`src/rtl/mdu_pkg.sv`:
```
// mdu_pkg: opcodes, FSM state encoding and result constants shared by md_unit.
// The DIV state exists only when MDU_DIV_EN is defined.
package mdu_pkg;
    localparam logic [2:0] OP_MULT  = 3'b000;
    localparam logic [2:0] OP_MULTU = 3'b001;
    localparam logic [2:0] OP_DIV   = 3'b010;
    localparam logic [2:0] OP_DIVU  = 3'b011;
    localparam logic [2:0] OP_MTHI  = 3'b100;
    localparam logic [2:0] OP_MTLO  = 3'b101;
    localparam logic [31:0] DIV0_LO = 32'hFFFF_FFFF;
    localparam logic [31:0] RST_VAL = 32'h0;
`ifdef MDU_DIV_EN
    typedef enum logic [1:0] {S_IDLE = 2'd0, S_MUL = 2'd1, S_FIX = 2'd2, S_DIV = 2'd3} state_e;
`else
    typedef enum logic [1:0] {S_IDLE = 2'd0, S_MUL = 2'd1, S_FIX = 2'd2} state_e;
`endif
endpackage

```
`src/rtl/md_divider.sv`:
```
// md_divider: 32-bit unsigned restoring divider, one quotient bit per step.
// Built only when MDU_DIV_EN is defined; signs are handled by md_unit.
`ifdef MDU_DIV_EN
module md_divider (
    input  logic        clk_i,
    input  logic        rst_ni,
    input  logic        load_i,
    input  logic        step_i,
    input  logic [31:0] dividend_i,
    input  logic [31:0] divisor_i,
    output logic [31:0] quo_o,
    output logic [31:0] rem_o
);
    logic [31:0] rem_q, rem_d, quo_q, quo_d, dvs_q, dvs_d;
    logic [32:0] trial;
    // quo_q doubles as the dividend shift register; its MSB feeds the partial remainder
    always_comb begin
        trial = {rem_q, quo_q[31]} - {1'b0, dvs_q};
        rem_d = rem_q;
        quo_d = quo_q;
        dvs_d = dvs_q;
        if (load_i) begin
            rem_d = '0;
            quo_d = dividend_i;
            dvs_d = divisor_i;
        end else if (step_i) begin
            rem_d = trial[32] ? {rem_q[30:0], quo_q[31]} : trial[31:0];
            quo_d = {quo_q[30:0], ~trial[32]};
        end
    end
    always_ff @(posedge clk_i or negedge rst_ni) begin
        if (!rst_ni) begin
            rem_q <= '0;
            quo_q <= '0;
            dvs_q <= '0;
        end else begin
            rem_q <= rem_d;
            quo_q <= quo_d;
            dvs_q <= dvs_d;
        end
    end
    assign quo_o = quo_q;
    assign rem_o = rem_q;
endmodule
`endif

```
`src/rtl/md_unit.sv`:
```
// md_unit: iterative MULT/MULTU/DIV/DIVU unit owning HI/LO, plus MTHI/MTLO.
// DIV/DIVU are built only when MDU_DIV_EN is defined; otherwise they act as no-ops.
module md_unit
    import mdu_pkg::*;
#(
    parameter int MUL_BITS_PER_CYCLE = 2
) (
    input  logic        clock,
    input  logic        reset,
    input  logic        start,
    input  logic [2:0]  mdop,
    input  logic        flush,
    input  logic [31:0] a,
    input  logic [31:0] b,
    output logic        busy,
    output logic        done,
    output logic [31:0] hi,
    output logic [31:0] lo
);
    localparam int K  = MUL_BITS_PER_CYCLE;
    localparam int PW = 32 + K;
    localparam logic [4:0] MUL_LAST = 5'(32 / K - 1);
    state_e      state_q, state_d;
    logic [4:0]  cnt_q, cnt_d;
    logic [31:0] mc_q, mc_d, hi_q, hi_d, lo_q, lo_d;
    logic [63:0] acc_q, acc_d, prod;
    logic        neg_q, neg_d, done_q, done_d;
    logic        accept, sgn;
    logic [31:0] abs_a, abs_b;
    logic [PW-1:0] psum;
    assign accept = start && !flush && state_q == S_IDLE;
    assign sgn    = !mdop[0];
    assign abs_a  = (sgn && a[31]) ? -a : a;
    assign abs_b  = (sgn && b[31]) ? -b : b;
    // low 32 bits of acc_q hold the unretired multiplier bits, upper half the partial product
    assign psum   = PW'(acc_q[63:32]) + PW'(mc_q) * PW'(acc_q[K-1:0]);
    assign prod   = neg_q ? -acc_q : acc_q;
`ifdef MDU_DIV_EN
    logic        is_div_q, is_div_d, aneg_q, aneg_d, bz_q, bz_d;
    logic [31:0] a_q, a_d, quo, rem;
    logic        div_op;
    assign div_op = mdop == OP_DIV || mdop == OP_DIVU;
    md_divider u_div (
        .clk_i     (clock),
        .rst_ni    (reset),
        .load_i    (accept && div_op),
        .step_i    (state_q == S_DIV),
        .dividend_i(abs_a),
        .divisor_i (abs_b),
        .quo_o     (quo),
        .rem_o     (rem)
    );
`endif
    always_comb begin
        state_d = state_q;
        cnt_d   = cnt_q + 5'd1;
        mc_d    = mc_q;
        acc_d   = acc_q;
        neg_d   = neg_q;
        hi_d    = hi_q;
        lo_d    = lo_q;
        done_d  = 1'b0;
`ifdef MDU_DIV_EN
        is_div_d = is_div_q;
        aneg_d   = aneg_q;
        bz_d     = bz_q;
        a_d      = a_q;
`endif
        case (state_q)
            S_IDLE: if (accept) begin
                cnt_d = '0;
                neg_d = sgn && (a[31] ^ b[31]);
                if (mdop == OP_MULT || mdop == OP_MULTU) begin
                    state_d = S_MUL;
                    mc_d    = abs_a;
                    acc_d   = {32'h0, abs_b};
`ifdef MDU_DIV_EN
                    is_div_d = 1'b0;
                end else if (div_op) begin
                    state_d  = S_DIV;
                    is_div_d = 1'b1;
                    aneg_d   = sgn && a[31];
                    bz_d     = b == 32'h0;
                    a_d      = a;
`endif
                end else begin
                    done_d = 1'b1;
                    hi_d   = mdop == OP_MTHI ? a : hi_q;
                    lo_d   = mdop == OP_MTLO ? a : lo_q;
                end
            end
            S_MUL: begin
                acc_d   = {psum, acc_q[31:K]};
                state_d = cnt_q == MUL_LAST ? S_FIX : S_MUL;
            end
`ifdef MDU_DIV_EN
            S_DIV: state_d = cnt_q == 5'd31 ? S_FIX : S_DIV;
`endif
            S_FIX: begin
                state_d = S_IDLE;
                done_d  = 1'b1;
                hi_d    = prod[63:32];
                lo_d    = prod[31:0];
`ifdef MDU_DIV_EN
                if (is_div_q) begin
                    lo_d = bz_q ? DIV0_LO : (neg_q ? -quo : quo);
                    hi_d = bz_q ? a_q : (aneg_q ? -rem : rem);
                end
`endif
            end
            default: state_d = S_IDLE;
        endcase
        if (flush) begin
            state_d = S_IDLE;
            done_d  = 1'b0;
            hi_d    = hi_q;
            lo_d    = lo_q;
        end
    end
    always_ff @(posedge clock or negedge reset) begin
        if (!reset) begin
            state_q <= S_IDLE;
            cnt_q   <= '0;
            mc_q    <= '0;
            acc_q   <= '0;
            neg_q   <= 1'b0;
            hi_q    <= RST_VAL;
            lo_q    <= RST_VAL;
            done_q  <= 1'b0;
`ifdef MDU_DIV_EN
            is_div_q <= 1'b0;
            aneg_q   <= 1'b0;
            bz_q     <= 1'b0;
            a_q      <= '0;
`endif
        end else begin
            state_q <= state_d;
            cnt_q   <= cnt_d;
            mc_q    <= mc_d;
            acc_q   <= acc_d;
            neg_q   <= neg_d;
            hi_q    <= hi_d;
            lo_q    <= lo_d;
            done_q  <= done_d;
`ifdef MDU_DIV_EN
            is_div_q <= is_div_d;
            aneg_q   <= aneg_d;
            bz_q     <= bz_d;
            a_q      <= a_d;
`endif
        end
    end
    assign busy = state_q != S_IDLE;
    assign done = done_q;
    assign hi   = hi_q;
    assign lo   = lo_q;
endmodule

```
`config.mk`:
```
export PLATFORM = ihp-sg13g2
export DESIGN_NAME = md_unit
export DESIGN_NICKNAME = d
export VERILOG_FILES = /design/src/rtl/mdu_pkg.sv /design/src/rtl/md_divider.sv /design/src/rtl/md_unit.sv
export SDC_FILE = /design/constraint.sdc
export NUM_CORES = 1
export LEC_CHECK = 0
export BUFFER_PORTS_ARGS = -buffer_cell sg13g2_buf_2
export CORE_MARGIN = 22
export CORE_UTILIZATION = 55
export DETAILED_ROUTE_END_ITERATION = 16
export PLACE_DENSITY = 0.85
export SYNTH_ARGS = -nofsm -noshare
export SYNTH_HDL_FRONTEND = slang
export SYNTH_SLANG_ARGS = --single-unit
```
`constraint.sdc`:
```
create_clock -name clock -period 2.8 [get_ports clock]
set_clock_uncertainty 0.2 [all_clocks]
set_input_delay 0.28 -clock clock [delete_from_list [all_inputs] [get_ports clock]]
set_output_delay 0.28 -clock clock [all_outputs]
set_load 0.05 [all_outputs]
```
`ihp-sg13g2_excerpts/config.mk`:
```
# From ihp-sg13g2/config.mk (excerpt)
# A value set with ?= is a default, which the design's own settings replace.
export DONT_USE_CELLS += \
sg13g2_lgcp_1 \
sg13g2_sighold \
sg13g2_slgcp_1 \
sg13g2_dfrbp_2
export CORE_MARGIN ?= 17.5
export PLACE_DENSITY ?= 0.65
export MIN_ROUTING_LAYER    ?= Metal2
export MAX_ROUTING_LAYER    ?= Metal5
```
`ihp-sg13g2_excerpts/tech.lef`:
```
# From ihp-sg13g2/lef/sg13g2_tech.lef (excerpt)
LAYER Metal1
  TYPE ROUTING ;
  DIRECTION HORIZONTAL ;
  PITCH 0.42 ;
  WIDTH 0.16 ;
END Metal1
LAYER Metal2
  TYPE ROUTING ;
  DIRECTION VERTICAL ;
  PITCH 0.48 ;
  WIDTH 0.20 ;
END Metal2
LAYER Metal3
  TYPE ROUTING ;
  DIRECTION HORIZONTAL ;
  PITCH 0.42 ;
  WIDTH 0.20 ;
END Metal3
LAYER Metal4
  TYPE ROUTING ;
  DIRECTION VERTICAL ;
  PITCH 0.48 ;
  WIDTH 0.20 ;
END Metal4
LAYER Metal5
  TYPE ROUTING ;
  DIRECTION HORIZONTAL ;
  PITCH 0.42 ;
  WIDTH 0.20 ;
END Metal5
# From ihp-sg13g2/lef/sg13g2_stdcell.lef (excerpt)
SITE CoreSite
  CLASS CORE ;
  SIZE 0.48 BY 3.78 ;
END CoreSite
```
`ihp-sg13g2_excerpts/setRC.tcl`:
```
# From ihp-sg13g2/setRC.tcl (excerpt)
# Resistance in kohm and capacitance in pF, per um of wire. Final timing uses extracted values instead.
set_layer_rc -layer Metal2 -resistance 2.53519E-03 -capacitance 1.69121E-04
set_layer_rc -layer Metal3 -resistance 1.54329E-03 -capacitance 1.82832E-04
set_layer_rc -layer Metal4 -resistance 6.31424E-04 -capacitance 1.66454E-04
set_layer_rc -layer Metal5 -resistance 6.84051E-04 -capacitance 8.57431E-05
set_wire_rc -signal -resistance 2.07259E-03 -capacitance 1.73072E-04
set_wire_rc -clock -resistance 2.48603E-03 -capacitance 1.44812E-04
```
`ihp-sg13g2_excerpts/cells.lib`:
```
/* Excerpt of the cell library that the flow read, with its values unchanged. Cells: for some kinds
   of gate, the type with the most total area after synthesis (run 1). It also covers part of the
   worst setup path after synthesis (run 1). Delay tables are given for some arcs of that path.
   Further tables are examples, with their first few index points only. Everything else is left out.
   */
/* ihp-sg13g2/lib/sg13g2_stdcell_typ_1p20V_25C.lib */
library (sg13g2_stdcell_typ_1p20V_25C) {
  delay_model : table_lookup;
  capacitive_load_unit (1,pf);
  leakage_power_unit : "1pW";
  time_unit : "1ns";
  voltage_unit : "1V";
  nom_temperature : 25;
  nom_voltage : 1.2;
  operating_conditions (sg13g2_stdcell_typ_1p20V_25C) {
    process : 1;
    temperature : 25;
    voltage : 1.2;
  }
  power_lut_template (POWER_7x7ds1) {
    variable_1 : input_transition_time;
    variable_2 : total_output_net_capacitance;
  }
  lu_table_template (TIMING_DELAY_7x7ds1) {
    variable_1 : input_net_transition;
    variable_2 : total_output_net_capacitance;
  }
  power_lut_template (passive_POWER_7x1ds1) {
    variable_1 : input_transition_time;
  }
  cell (sg13g2_buf_1) {
    area : 7.2576;
    cell_leakage_power : 110.317;
    pin (X) {
      direction : "output";
      function : "A";
    }
    pin (A) {
      direction : "input";
      capacitance : 0.00226339;
    }
  }
  cell (sg13g2_buf_8) {
    area : 23.5872;
    pin (X) {
      direction : "output";
      function : "A";
      timing () {
        related_pin : "A";
        timing_sense : positive_unate;
        timing_type : combinational;
        cell_rise (TIMING_DELAY_7x7ds1) {
          index_1 ("0.0186, 0.0966, 0.174, 0.3294, 0.6408, 1.263, 2.5074");
          index_2 ("0.001, 0.1872, 0.312, 0.5184, 0.864, 1.44, 2.4");
          values ( \
            "0.0558704, 0.128711, 0.172578, 0.244419, 0.365035, 0.565099, 0.898737", \
            "0.0936785, 0.167695, 0.211413, 0.283443, 0.403843, 0.604508, 0.938082", \
            "0.118276, 0.194256, 0.23788, 0.309986, 0.430223, 0.630608, 0.964049", \
            "0.153844, 0.234287, 0.277558, 0.348997, 0.468887, 0.668695, 1.00243", \
            "0.202884, 0.292883, 0.335451, 0.406911, 0.526009, 0.725633, 1.05896", \
            "0.269509, 0.377137, 0.419155, 0.489546, 0.608051, 0.806617, 1.13888", \
            "0.359444, 0.487487, 0.536873, 0.606497, 0.725066, 0.923544, 1.25452" \
          );
        }
      }
    }
    pin (A) {
      direction : "input";
      capacitance : 0.00856578;
    }
  }
  cell (sg13g2_dfrbpq_1) {
    area : 48.9888;
    cell_leakage_power : 510.516;
    pin (Q) {
      direction : "output";
      function : "IQ";
      timing () {
        related_pin : "CLK";
        timing_sense : non_unate;
        timing_type : rising_edge;
        cell_rise (TIMING_DELAY_7x7ds1) {
          index_1 ("0.0186, 0.0966, 0.174, 0.3294, 0.6408, 1.263, 2.5074");
          index_2 ("0.001, 0.0234, 0.039, 0.0648, 0.108, 0.18, 0.3");
          values ( \
            "0.156312, 0.221556, 0.264872, 0.336742, 0.456284, 0.655461, 0.98727", \
            "0.193883, 0.259702, 0.303134, 0.374646, 0.494267, 0.693571, 1.02603", \
            "0.219552, 0.28525, 0.328671, 0.400172, 0.519756, 0.718981, 1.05283", \
            "0.258003, 0.323679, 0.367198, 0.438686, 0.558207, 0.75734, 1.0894", \
            "0.313349, 0.378983, 0.422406, 0.494019, 0.613563, 0.812697, 1.14462", \
            "0.389671, 0.455303, 0.498808, 0.570266, 0.689911, 0.889149, 1.22102", \
            "0.492522, 0.55849, 0.601935, 0.673454, 0.793027, 0.992345, 1.32417" \
          );
        }
      }
    }
    pin (CLK) {
      direction : "input";
      capacitance : 0.00276968;
      internal_power () {
        rise_power (passive_POWER_7x1ds1) {
          index_1 ("0.0186, 0.0966");
          values ( \
            "0.0110468, 0.0106605" \
          );
        }
      }
    }
    pin (D) {
      direction : "input";
      capacitance : 0.00141962;
    }
    pin (RESET_B) {
      direction : "input";
      capacitance : 0.00508666;
    }
    ff (IQ,IQN) {
      clear : "RESET_B'";
      clocked_on : "CLK";
      next_state : "D";
    }
  }
  cell (sg13g2_nand2_1) {
    area : 7.2576;
    cell_leakage_power : 81.2456;
    pin (Y) {
      direction : "output";
      function : "!(A*B)";
    }
    pin (A) {
      direction : "input";
      capacitance : 0.00288593;
    }
    pin (B) {
      direction : "input";
      capacitance : 0.00297812;
    }
  }
  cell (sg13g2_o21ai_1) {
    area : 9.072;
    cell_leakage_power : 126.64;
    pin (Y) {
      direction : "output";
      function : "!((A1+A2)*B1)";
    }
    pin (A1) {
      direction : "input";
      capacitance : 0.00337155;
    }
    pin (A2) {
      direction : "input";
      capacitance : 0.0033406;
    }
    pin (B1) {
      direction : "input";
      capacitance : 0.00320963;
    }
  }
  cell (sg13g2_xnor2_1) {
    area : 14.5152;
    cell_leakage_power : 194.767;
    pin (Y) {
      direction : "output";
      function : "!(A^B)";
      internal_power () {
        related_pin : "B";
        rise_power (POWER_7x7ds1) {
          index_1 ("0.0186, 0.0966");
          index_2 ("0.001, 0.0234");
          values ( \
            "0.00795466, 0.0079216", \
            "0.00761747, 0.00777512" \
          );
        }
      }
    }
    pin (A) {
      direction : "input";
      capacitance : 0.00562179;
    }
    pin (B) {
      direction : "input";
      capacitance : 0.00508831;
    }
  }
}
```
# The excerpt's cells in the synthesized netlist (run 1)

Cells by type:

| cell             | count | area of all instances (um^2) |
|---|---|---|
| dfrbpq_1         | 169   | 8,279.1 |
| xnor2_1          | 138   | 2,003.1 |
| o21ai_1          | 210   | 1,905.1 |
| buf_1            | 208   | 1,509.6 |
| nand2_1          | 198   | 1,437.0 |
| buf_8            | 1     | 23.6 |
| other types (28) | 840   | 8,737.8 |
| all cells        | 1,764 | 23,895.3 |

# Slew, load and delay along the worst setup path after synthesis (run 1)

Ideal clock, no wire load.

Path kind: register -> register
Clock arrival at the launching flip-flop: 0.0000 ns

Arcs:

| cell     | timing arc | edge in and out | slew at the input (ns) | fanout | load (pF) | arc delay (ns) |
|---|---|---|---|---|---|---|
| dfrbpq_1 | CLK -> Q   | rise -> rise    | 0.0000                 | 1      | 0.0087    | 0.1698 |
| buf_8    | A -> X     | rise -> rise    | 0.0467                 | 4      | 0.0270    | 0.0798 |
| buf_4    | A -> X     | rise -> rise    | 0.0282                 | 10     | 0.0293    | 0.0991 |
| nand2_1  | A -> Y     | rise -> fall    | 0.0463                 | 2      | 0.0082    | 0.0707 |
| xnor2_1  | B -> Y     | fall -> fall    | 0.0624                 | 1      | 0.0051    | 0.1067 |
| xnor2_1  | B -> Y     | fall -> rise    | 0.0526                 | 4      | 0.0173    | 0.1588 |
| xor2_1   | A -> X     | rise -> rise    | 0.1757                 | 2      | 0.0088    | 0.1800 |
| nand4_1  | D -> Y     | rise -> fall    | 0.1115                 | 2      | 0.0061    | 0.1536 |
| nor4_1   | A -> Y     | fall -> rise    | 0.1149                 | 2      | 0.0062    | 0.2074 |
| a22oi_1  | A2 -> Y    | rise -> fall    | 0.1685                 | 1      | 0.0026    | 0.1056 |
| buf_2    | A -> X     | fall -> fall    | 0.0594                 | 4      | 0.0116    | 0.0944 |
| a21o_1   | A1 -> X    | fall -> fall    | 0.0323                 | 1      | 0.0026    | 0.1018 |
| buf_2    | A -> X     | fall -> fall    | 0.0269                 | 5      | 0.0152    | 0.0841 |
| a221oi_1 | A1 -> Y    | fall -> rise    | 0.0366                 | 1      | 0.0027    | 0.1282 |
| buf_2    | A -> X     | rise -> rise    | 0.1033                 | 5      | 0.0154    | 0.1181 |
| o21ai_1  | A1 -> Y    | rise -> fall    | 0.0460                 | 1      | 0.0022    | 0.0612 |
| buf_1    | A -> X     | fall -> fall    | 0.0366                 | 5      | 0.0151    | 0.0952 |
| a22oi_1  | B2 -> Y    | fall -> rise    | 0.0558                 | 1      | 0.0031    | 0.0750 |
| nand4_1  | D -> Y     | rise -> fall    | 0.0712                 | 1      | 0.0050    | 0.1326 |
| mux2_1   | S -> X     | fall -> fall    | 0.0974                 | 1      | 0.0025    | 0.1434 |
| or3_1    | B -> X     | fall -> fall    | 0.0344                 | 1      | 0.0014    | 0.1352 |

Arrival time: 2.5006 ns
Required time: 2.4788 ns
Slack: -0.0218 ns

==> reports/metrics.csv, run 1 <==
metric,value,unit
outcome,"finished, violations left",
antenna-violating nets left,0,
Worst-path clk slew,30,ps
GRT Total Usage,12.3,%
"most common cell after layout, fill and taps aside",buf_1,
# fillers,1913,
pin count of the biggest net entering global routing,17,
Required @ worst endpoint,2860,ps
TAP cells,0,
CTS Sinks,169,
Mapped Avg Cell Area,13.5,µm²
first-pass GRT wire length,92.5,mm
drt wl/cell,29.2,µm
Detail Placement HPWL,45.5,mm
Worst path slowest cell,dfrbpq_2,
pre-CTS setup slack,-103,ps
number of global-route vias before repair,12996,
Ports,137,
min Tclk post-route,2880,ps
top_reg_cell synth,dfrbpq_1,
final worst slack,-76.4,ps
crit end category,flip-flop,
Fin Setup TNS,-329,ps
DIE AREA,0.0637,mm²
power per standard cell area,411,mW/mm²
hold crit path type,in2reg,
DRC,0,
Tightest Pin Transition,601,ps
Yosys warnings,1,
grt total ovfl,0,
Cells after Synth,1764,
# nets final,2164,
CP Data Arrival Time,2930,ps
Leakage Power,1.11,µW
Synthesized Nets,1835,
Buffers on Ports,136,
ratio of cells with drive above 1 in the final layout,12.8,%
core area,0.0425,mm²
critical path class,reg2reg,
DRT iter0 DRCs,1237,
DRT Wirelength,61.2,mm
Die Y,252,µm
Peak VDD IR,7.95,mV
RePlAce Congestion,0.546,
total number of vias,14148,
DR vias/cell,6.74,
CTS root buf,buf_8,
crit-path most repeated cell,o21ai_1,
initial antenna violation count,0,
R2R setup slack,-80,ps
CTS buffer count,49,
Max-slew headroom,76.0,%
max-fanout violation count,1,
Final Hold Vio Count,0,
Diodes inserted,0,
most frequent cells in the layout,"buf_1, o21ai_1, nand2_1",
Synth cell types,34,
area delta synth->final,19.2,%
Initial Utilization,56.2,%
failing checks,"fanout limit, setup timing",
max-cap violation count,0,
CTS tree,built,
FP Rows,54,
CP Cell Sequence,buf_8 > nand2_1 > xnor2_1 > xnor2_1 > xor2_1 > buf_1 > nand4_1 > nor4_2 > a22oi_1 > a21o_1 > o21ai_1 > buf_1 > o21ai_1 > buf_2 > o21ai_1 > a21oi_1 > mux2_1 > or3_1,
Max stage delay on crit path,200,ps
Die Wd,252,µm
Mapped Area,0.0239,mm²
1st-pass router iterations,5,
Skew-Pair Late Insertion Delay,380,ps
Yosys reg bits,169,
register area share after synthesis,34.6,%
clk buf depth,3,
critical path peak fanout,8,
Startpoint Class,flip-flop,
fmax,0.348,GHz
part of the cycle the worst path needs,103,%
Final setup viols,7,
CTS H-tree lvls,5,
RSZ-0062 raised after global routing,yes,
final max-slew violation count,0,
-- routing by layer --
| layer | vias to the layer above | GRT usage (%) | wire (µm) | part of all wire [%] |
|---|---|---|---|---|
| Metal4 | 9 | 0.937 | 5820 | 9.5 |
| Metal1 | 6645 | - | - | - |
| Metal2 | 6587 | 31.6 | 29400 | 48 |
| Metal5 | - | 0 | 67 | 0.11 |
| Metal3 | 907 | 18.3 | 25900 | 42 |
-- layout make-up --
type,instances,area [µm²],share of cell area [%]
clock buffers,49,1500,5.28
clock inverters,9,49.0,0.172
inverters,72,392,1.38
multi-input cells,1290,13500,47.5
flip-flops and latches,169,8280,29.1
repair buffers,511,4730,16.6
-- cells in the mapped netlist (17+ instances only) --
master / count / area share [%]
dfrbpq_1: 169 / 35
a21o_1: 19 / 1.0
o21ai_1: 210 / 8.0
and2_1: 39 / 1.5
mux2_1: 47 / 3.6
or2_1: 22 / 0.84
inv_1: 72 / 1.6
a221oi_1: 27 / 1.6
nand2_1: 198 / 6.0
a21oi_1: 108 / 4.1
nand3_1: 51 / 1.9
nor2_1: 153 / 4.6
nand2b_1: 22 / 0.84
buf_2: 17 / 0.65
buf_1: 208 / 6.3
xor2_1: 102 / 6.2
a22oi_1: 56 / 2.5
nor3_1: 28 / 1.1
xnor2_1: 138 / 8.4
-- flip-flops by register name, indices dropped and copies added, names as in the netlist --
register	flops
acc_q	64
hi	32
lo	32
mc_q	32
cnt_q	5
state_q	2
done	1
neg_q	1
-- logic make-up (layout without fill, tap and decap cells) --
logic type	Yosys count	count (layout)	share of synthesized area, %
AO/OA/AOI/OAI	420	420	17.3
XOR/XNOR	240	240	14.6
buffers and inverters	305	641	9.51
flip-flops	169	169	34.6
multiplexers	47	47	3.57
AND/OR/NAND/NOR	583	583	20.4
-- repair_timing --
item / in CTS / in global routing
gates resized for setup: 14 / 55
pin swaps: 20 / 57
hold buffers: 62 / 0
setup buffers: 42 / 30
setup endpoints to repair: 9 / 54
hold endpoints to repair: 65 / 0
-- through the flow --
stage / hold WS (ps) / power, µW / instance area (µm²) / std cells / util [%]
after floorplan: 70.5 / 7630 / 23900 / 1764 / -
after global placement: 72.1 / 8530 / 25100 / 1918 / 59.1
after detailed placement: 87.4 / 8680 / 25100 / 1918 / 59.1
after CTS: 1.43 / 11500 / 28100 / 2080 / 66.1
after global routing: 4.13 / 12200 / 28500 / 2100 / 67.0
final: 29.3 / 11700 / 28500 / 2100 / 67.0
-- worst max-delay path: cells and delay by family (launching register included) --
family | cells | cell delay, ps
XOR/XNOR | 3 | 440
AO/OA/AOI/OAI | 6 | 790
multiplexers | 1 | 130
flip-flops | 1 | 200
AND/OR/NAND/NOR | 4 | 560
buffers and inverters | 4 | 430
-- worst paths after layout --
kind,startpoint,end,depth (start not counted)
setup / recovery,acc_q[1],acc_q[57],18
hold / removal,a[11],mc_q[11],4
setup reg to reg,acc_q[1],acc_q[57],18
hold reg to reg,cnt_q[4],state_q[1],1
max in group asynchronous,reset,lo[9],5
min in group asynchronous,reset,acc_q[3],2
-- power by group --
group / total [µW] / internal (µW) / switching [µW]
combinational: 4300 / 1750 / 2550
clock: 2540 / 1700 / 835
sequential: 4860 / 4280 / 578
Note: power is estimated with default switching activity, not from simulation.
==> inputs of run 2 (changes only) <==
Settings changed: REMOVE_ABC_BUFFERS set to 1.
==> reports/metrics.csv, run 2 (synthesized netlist as in run 1, its figures left out) <==
metric,value,unit,change
Levels on crit path,14,,-4
FP Rows,54,,unchanged
clk buf depth,3,,unchanged
final worst slack,-69.1,ps,+7.25 ps
Final setup viols,5,,-2
Final Hold Vio Count,0,,unchanged
hold crit path type,in2reg,,
max-cap violation count,0,,unchanged
RePlAce Congestion,0.557,,+1.9%
Worst path slowest cell,dfrbpq_2,,
max-fanout violation count,1,,unchanged
Leakage Power,1.11,µW,-0.14%
R2R setup slack,-70,ps,about the same
CP Data Arrival Time,2920,ps,about the same
drt wl/cell,28.7,µm,-1.8%
Diodes inserted,0,,unchanged
Tightest Pin Transition,638,ps,+36.9 ps
clock share of power,22.0,%,+0.3 points
number of global-route vias before repair,12885,,-0.85%
critical path class,reg2reg,,
TAP cells,0,,unchanged
Detail Placement HPWL,44.1,mm,-3.1%
pin count of the biggest net entering global routing,17,,unchanged
CP Cell Sequence,nor4_2 > nand4_1 > nor4_2 > nand4_1 > nor4_2 > nand3b_1 > nor2_2 > nand3b_1 > or4_1 > nor3_2 > nand2b_2 > o21ai_1 > xor2_1 > o21ai_1,,
Fin Setup TNS,-144,ps,+185 ps
failing checks,"fanout limit, setup timing",,
Setup crit start,acc_q[0],,
DIE AREA,0.0637,mm²,unchanged
worst reg2reg startpoint,acc_q[0],,
Ports,137,,unchanged
min Tclk post-route,2870,ps,-7.25 ps
grt total ovfl,0,,unchanged
antenna-violating nets left,0,,unchanged
CTS Sinks,169,,unchanged
Startpoint Class,flip-flop,,
Die Y,252,µm,unchanged
1st-pass router iterations,5,,unchanged
worst setup path end,hi[31],,
DR vias/cell,6.64,,-1.5%
total power,11600,µW,-0.64%
area delta synth->final,19.2,%,about the same
part of the cycle the worst path needs,102,%,-0.26 points
Switch Pwr,3930,µW,-0.75%
DRT iter0 DRCs,1282,,+3.6%
Skew-Pair Late Insertion Delay,380,ps,about the same
initial antenna violation count,0,,unchanged
Hold WS,22.6,ps,-6.72 ps
first-pass GRT wire length,90.3,mm,-2.4%
"most common cell after layout, fill and taps aside",buf_1,,
CTS tree,built,,
DRC,0,,unchanged
GRT Total Usage,11.9,%,-0.39 points
DRT Wirelength,60.1,mm,-1.9%
Pint,7700,µW,-0.58%
CTS root buf,buf_8,,
Util after Layout,67.0,%,about the same
Peak VDD IR,6.00,mV,-25%
CP Buf/Inv Count,0,,-4
outcome,"finished, violations left",,
core area,0.0425,mm²,unchanged
fmax,0.349,GHz,+0.25%
Required @ worst endpoint,2850,ps,about the same
Max stage delay on crit path,250,ps,+50 ps
power per standard cell area,408,mW/mm²,-0.64%
# nets final,2161,,-0.14%
final max-slew violation count,0,,unchanged
pre-CTS setup slack,-122,ps,-19.4 ps
Buffers on Ports,136,,unchanged
crit end category,flip-flop,,
Gate power share,36.2,%,-0.5 points
most frequent cells in the layout,"buf_1, o21ai_1, nand2_1",,
most flop-heavy register,acc_q,,
RSZ-0062 raised after global routing,yes,,
critical path peak fanout,8,,unchanged
max reg flops,64,,unchanged
Top delay family on crit path,simple AND/OR/NAND/NOR gates,,
Max-slew headroom,74.6,%,-1.5 points
total number of vias,13916,,-1.6%
crit-path most repeated cell,nor4_2,,
cells on worst reg2reg path,14,,-4
Initial Utilization,56.2,%,unchanged
Seq pwr share,41.9,%,+0.4 points
# fillers,1914,,+0.052%
Worst-path clk slew,30,ps,about the same
Sw Share,33.8,%,-0.038 points
Critical R2R Capture,hi[31],,
CTS H-tree lvls,5,,unchanged
ratio of cells with drive above 1 in the final layout,12.5,%,-0.22 points
Die Wd,252,µm,unchanged
CTS buffer count,49,,unchanged
run 2: cell types whose count changed in the layout (fill, tap and decap cells not counted), sizes merged:
cell / previous run / this run
buf: 498 / 491
dlygate4sd3: 61 / 66
dlygate4sd2: 1 / 0
run 2: cell type report:
cell class	count	area [µm²]	area share (%)
clock buffer	49	1500	5.28
clock inverter	9	49.0	0.172
inverter	72	396	1.39
multi-input combinational	1290	13500	47.4
sequential	169	8280	29.1
timing repair buffer	508	4750	16.7
run 2: what timing repair did:
item	in CTS	in global routing
setup buffers	6	34
hold buffers	66	0
pin swaps	7	53
hold endpoints to repair	74	0
setup endpoints to repair	10	48
gates resized for setup	9	46
run 2: worst reg2reg max path, stage delays in order (launching register included):
cell      delay [ps]
dfrbpq_2         250
nor4_2           190
nand4_1          180
nor4_2           170
nand4_1          240
nor4_2           220
nand3b_1         180
nor2_2           140
nand3b_1         160
or4_1            250
nor3_2           120
nand2b_2          80
o21ai_1          120
xor2_1           170
o21ai_1           90
run 2: metrics by stage:
step	instance area [µm²]	std cells
6_report	28500	2097
5_1_grt	28500	2097
4_1_cts	28100	2064
3_5_place_dp	25300	1934
3_3_place_gp	25300	1934
2_1_floorplan	22000	1531
run 2: how the worst min path moves through the flow:
stage	end	start	cells past startpoint	slack [ps]
3_3_place_gp	lo[0]	lo[0]	2	70
4_1_cts	mc_q[1]	a[0]	4	0.3
5_1_grt	acc_q[22]	b[21]	4	10
2_1_floorplan	state_q[1]	cnt_q[4]	1	70
6_report	acc_q[18]	b[18]	3	20
3_5_place_dp	lo[0]	lo[0]	2	70
run 2: power by group through the flow:
stage	clock, µW	combinational [µW]	sequential (µW)
2_1_floorplan	0	2100	5250
3_3_place_gp	0	3760	4830
3_5_place_dp	0	3900	4850
4_1_cts	2530	4040	4840
5_1_grt	2660	4530	4930
6_report	2550	4210	4870
run 2: routing by layer:
layer | routed length [µm] | up-vias | track usage, %
Metal1 | - | 6634 | -
Metal2 | 28700 | 6333 | 30.6
Metal3 | 24700 | 935 | 17.5
Metal4 | 6630 | 14 | 1.28
Metal5 | 44 | - | 0
==> inputs of run 3 (changes only) <==
==> constraint.sdc (replaced) <==
create_clock -name clock -period 2.8 [get_ports clock]
set_clock_uncertainty 0.2 [all_clocks]
set_input_delay 0.56 -clock clock [delete_from_list [all_inputs] [get_ports clock]]
set_output_delay 0.56 -clock clock [all_outputs]
set_load 0.05 [all_outputs]
==> reports/metrics.csv, run 3 (synthesized netlist as in run 1, its figures left out) <==
metric,value,unit,change
hold crit path type,reg2reg,,
crit end category,flip-flop,,
FP Rows,54,,unchanged
max-cap violation count,0,,unchanged
"most common cell after layout, fill and taps aside",buf_1,,
part of the cycle the worst path needs,104,%,+1.9 points
final worst slack,-123,ps,-54.1 ps
most frequent cells in the layout,"buf_1, o21ai_1, nand2_1",,
Max stage delay on crit path,230,ps,-20 ps
core area,0.0425,mm²,unchanged
pin count of the biggest net entering global routing,17,,unchanged
max-fanout violation count,1,,unchanged
grt total ovfl,0,,unchanged
RSZ-0062 raised after global routing,yes,,
CTS buffer count,49,,unchanged
DIE AREA,0.0637,mm²,unchanged
1st-pass router iterations,8,,+3
RePlAce Congestion,0.556,,-0.13%
critical path class,reg2reg,,
Tightest Pin Transition,567,ps,-71.1 ps
power per standard cell area,417,mW/mm²,+2.1%
DRC,0,,unchanged
CTS H-tree lvls,5,,unchanged
Peak VDD IR,11.6,mV,+93%
fmax,0.342,GHz,-1.8%
clk buf depth,3,,unchanged
failing checks,"fanout limit, setup timing",,
Startpoint Class,flip-flop,,
most flop-heavy register,acc_q,,
Buffers on Ports,136,,unchanged
critical path peak fanout,8,,unchanged
Post-CTS Hold Fix Bufs,0,,-100%
Detail Placement HPWL,45.0,mm,+2.0%
area delta synth->final,17.0,%,
Diodes inserted,0,,unchanged
Max-slew headroom,77.4,%,+2.8 points
# fillers,2012,,+5.1%
DRT Wirelength,60.1,mm,about the same
Skew-Pair Late Insertion Delay,380,ps,about the same
Required @ worst endpoint,2840,ps,about the same
DR vias/cell,6.71,,+1.1%
Final Hold Vio Count,0,,unchanged
first-pass GRT wire length,88.8,mm,-1.7%
Worst-path clk slew,30,ps,about the same
Hold WS,86.8,ps,+64.2 ps
Top delay family on crit path,buffers and inverters,,
crit-path most repeated cell,buf_1,,
number of global-route vias before repair,13100,,+1.7%
Die Y,252,µm,unchanged
Final setup viols,6,,+1
Initial Utilization,56.2,%,unchanged
min Tclk post-route,2920,ps,+54.1 ps
CP Data Arrival Time,2960,ps,+40 ps
total number of vias,14150,,+1.7%
TAP cells,0,,unchanged
# nets final,2173,,+0.56%
final max-slew violation count,0,,unchanged
antenna-violating nets left,0,,unchanged
CTS root buf,buf_8,,
CTS Sinks,169,,unchanged
R2R setup slack,-120,ps,-50 ps
Leakage Power,1.12,µW,+0.20%
Ports,137,,unchanged
GRT Total Usage,11.7,%,-0.27 points
initial antenna violation count,0,,unchanged
CP Buf/Inv Count,23,,+23
outcome,"finished, violations left",,
CTS tree,built,,
ratio of cells with drive above 1 in the final layout,12.7,%,+0.12 points
max reg flops,64,,unchanged
total power,11600,µW,+0.20%
drt wl/cell,28.5,µm,-0.54%
Worst path slowest cell,dfrbpq_2,,
DRT iter0 DRCs,1217,,-5.1%
Die Wd,252,µm,unchanged
[run 3: power breakdown]
part | internal (µW) | switching, µW | total [µW]
clock | 1710 | 857 | 2560
sequential | 4280 | 564 | 4850
combinational | 1690 | 2540 | 4240
[run 3: layout make-up]
class	instances	area, µm²	share of cell area, %
Clock inverter	9	49.0	0.175
Sequential cell	169	8280	29.6
Clock buffer	49	1500	5.38
Timing Repair Buffer	520	4200	15.0
Inverter	72	392	1.40
Multi-Input combinational cell	1290	13500	48.4
[run 3: worst register-to-register path, delay by kind of cell (launching register included)]
kind	cells	stage delay, ps
buf+inv	23	1810
simple gates	1	70
flops	1	230
xor+xnor	2	220
compound gates	2	290
[run 3: per-stage QoR]
stage | TNS, ps | instance area [µm²] | utilization [%] | worst slack, ps | cells
finish | -445 | 27900 | 65.7 | -123 | 2109
global route | -3580 | 27900 | 65.7 | -323 | 2109
CTS | 0 | 27400 | 64.4 | 8.74 | 2065
detailed placement | -2200 | 25700 | 60.5 | -221 | 1996
global placement | -574 | 25700 | 60.5 | -184 | 1996
floorplan | -51160 | 22000 | - | -664 | 1531
[run 3: worst paths after layout]
| path | startpoint | end | depth (start not counted) |
|---|---|---|---|
| hold reg to reg | lo[31] | lo[31] | 2 |
| setup reg to reg | acc_q[1] | acc_q[32] | 28 |
| setup / recovery | acc_q[1] | acc_q[32] | 28 |
| hold / removal | lo[31] | lo[31] | 2 |
| min in group asynchronous | reset | acc_q[7] | 1 |
| max in group asynchronous | reset | acc_q[52] | 4 |
[run 3: layer usage]
layer | share of wire (%) | up-vias | routed length, µm | global-route usage [%]
Metal5 | 0.095 | - | 57 | 0
Metal4 | 11 | 13 | 6460 | 1.32
Metal3 | 42 | 991 | 25000 | 17.5
Metal2 | 48 | 6488 | 28600 | 29.2
Metal1 | - | 6658 | - | -
[run 3: repair_timing]
action | CTS | global route
pin swaps | 11 | 57
setup endpoints to repair | 38 | 47
setup buffers | 11 | 45
gates resized for setup | 10 | 51
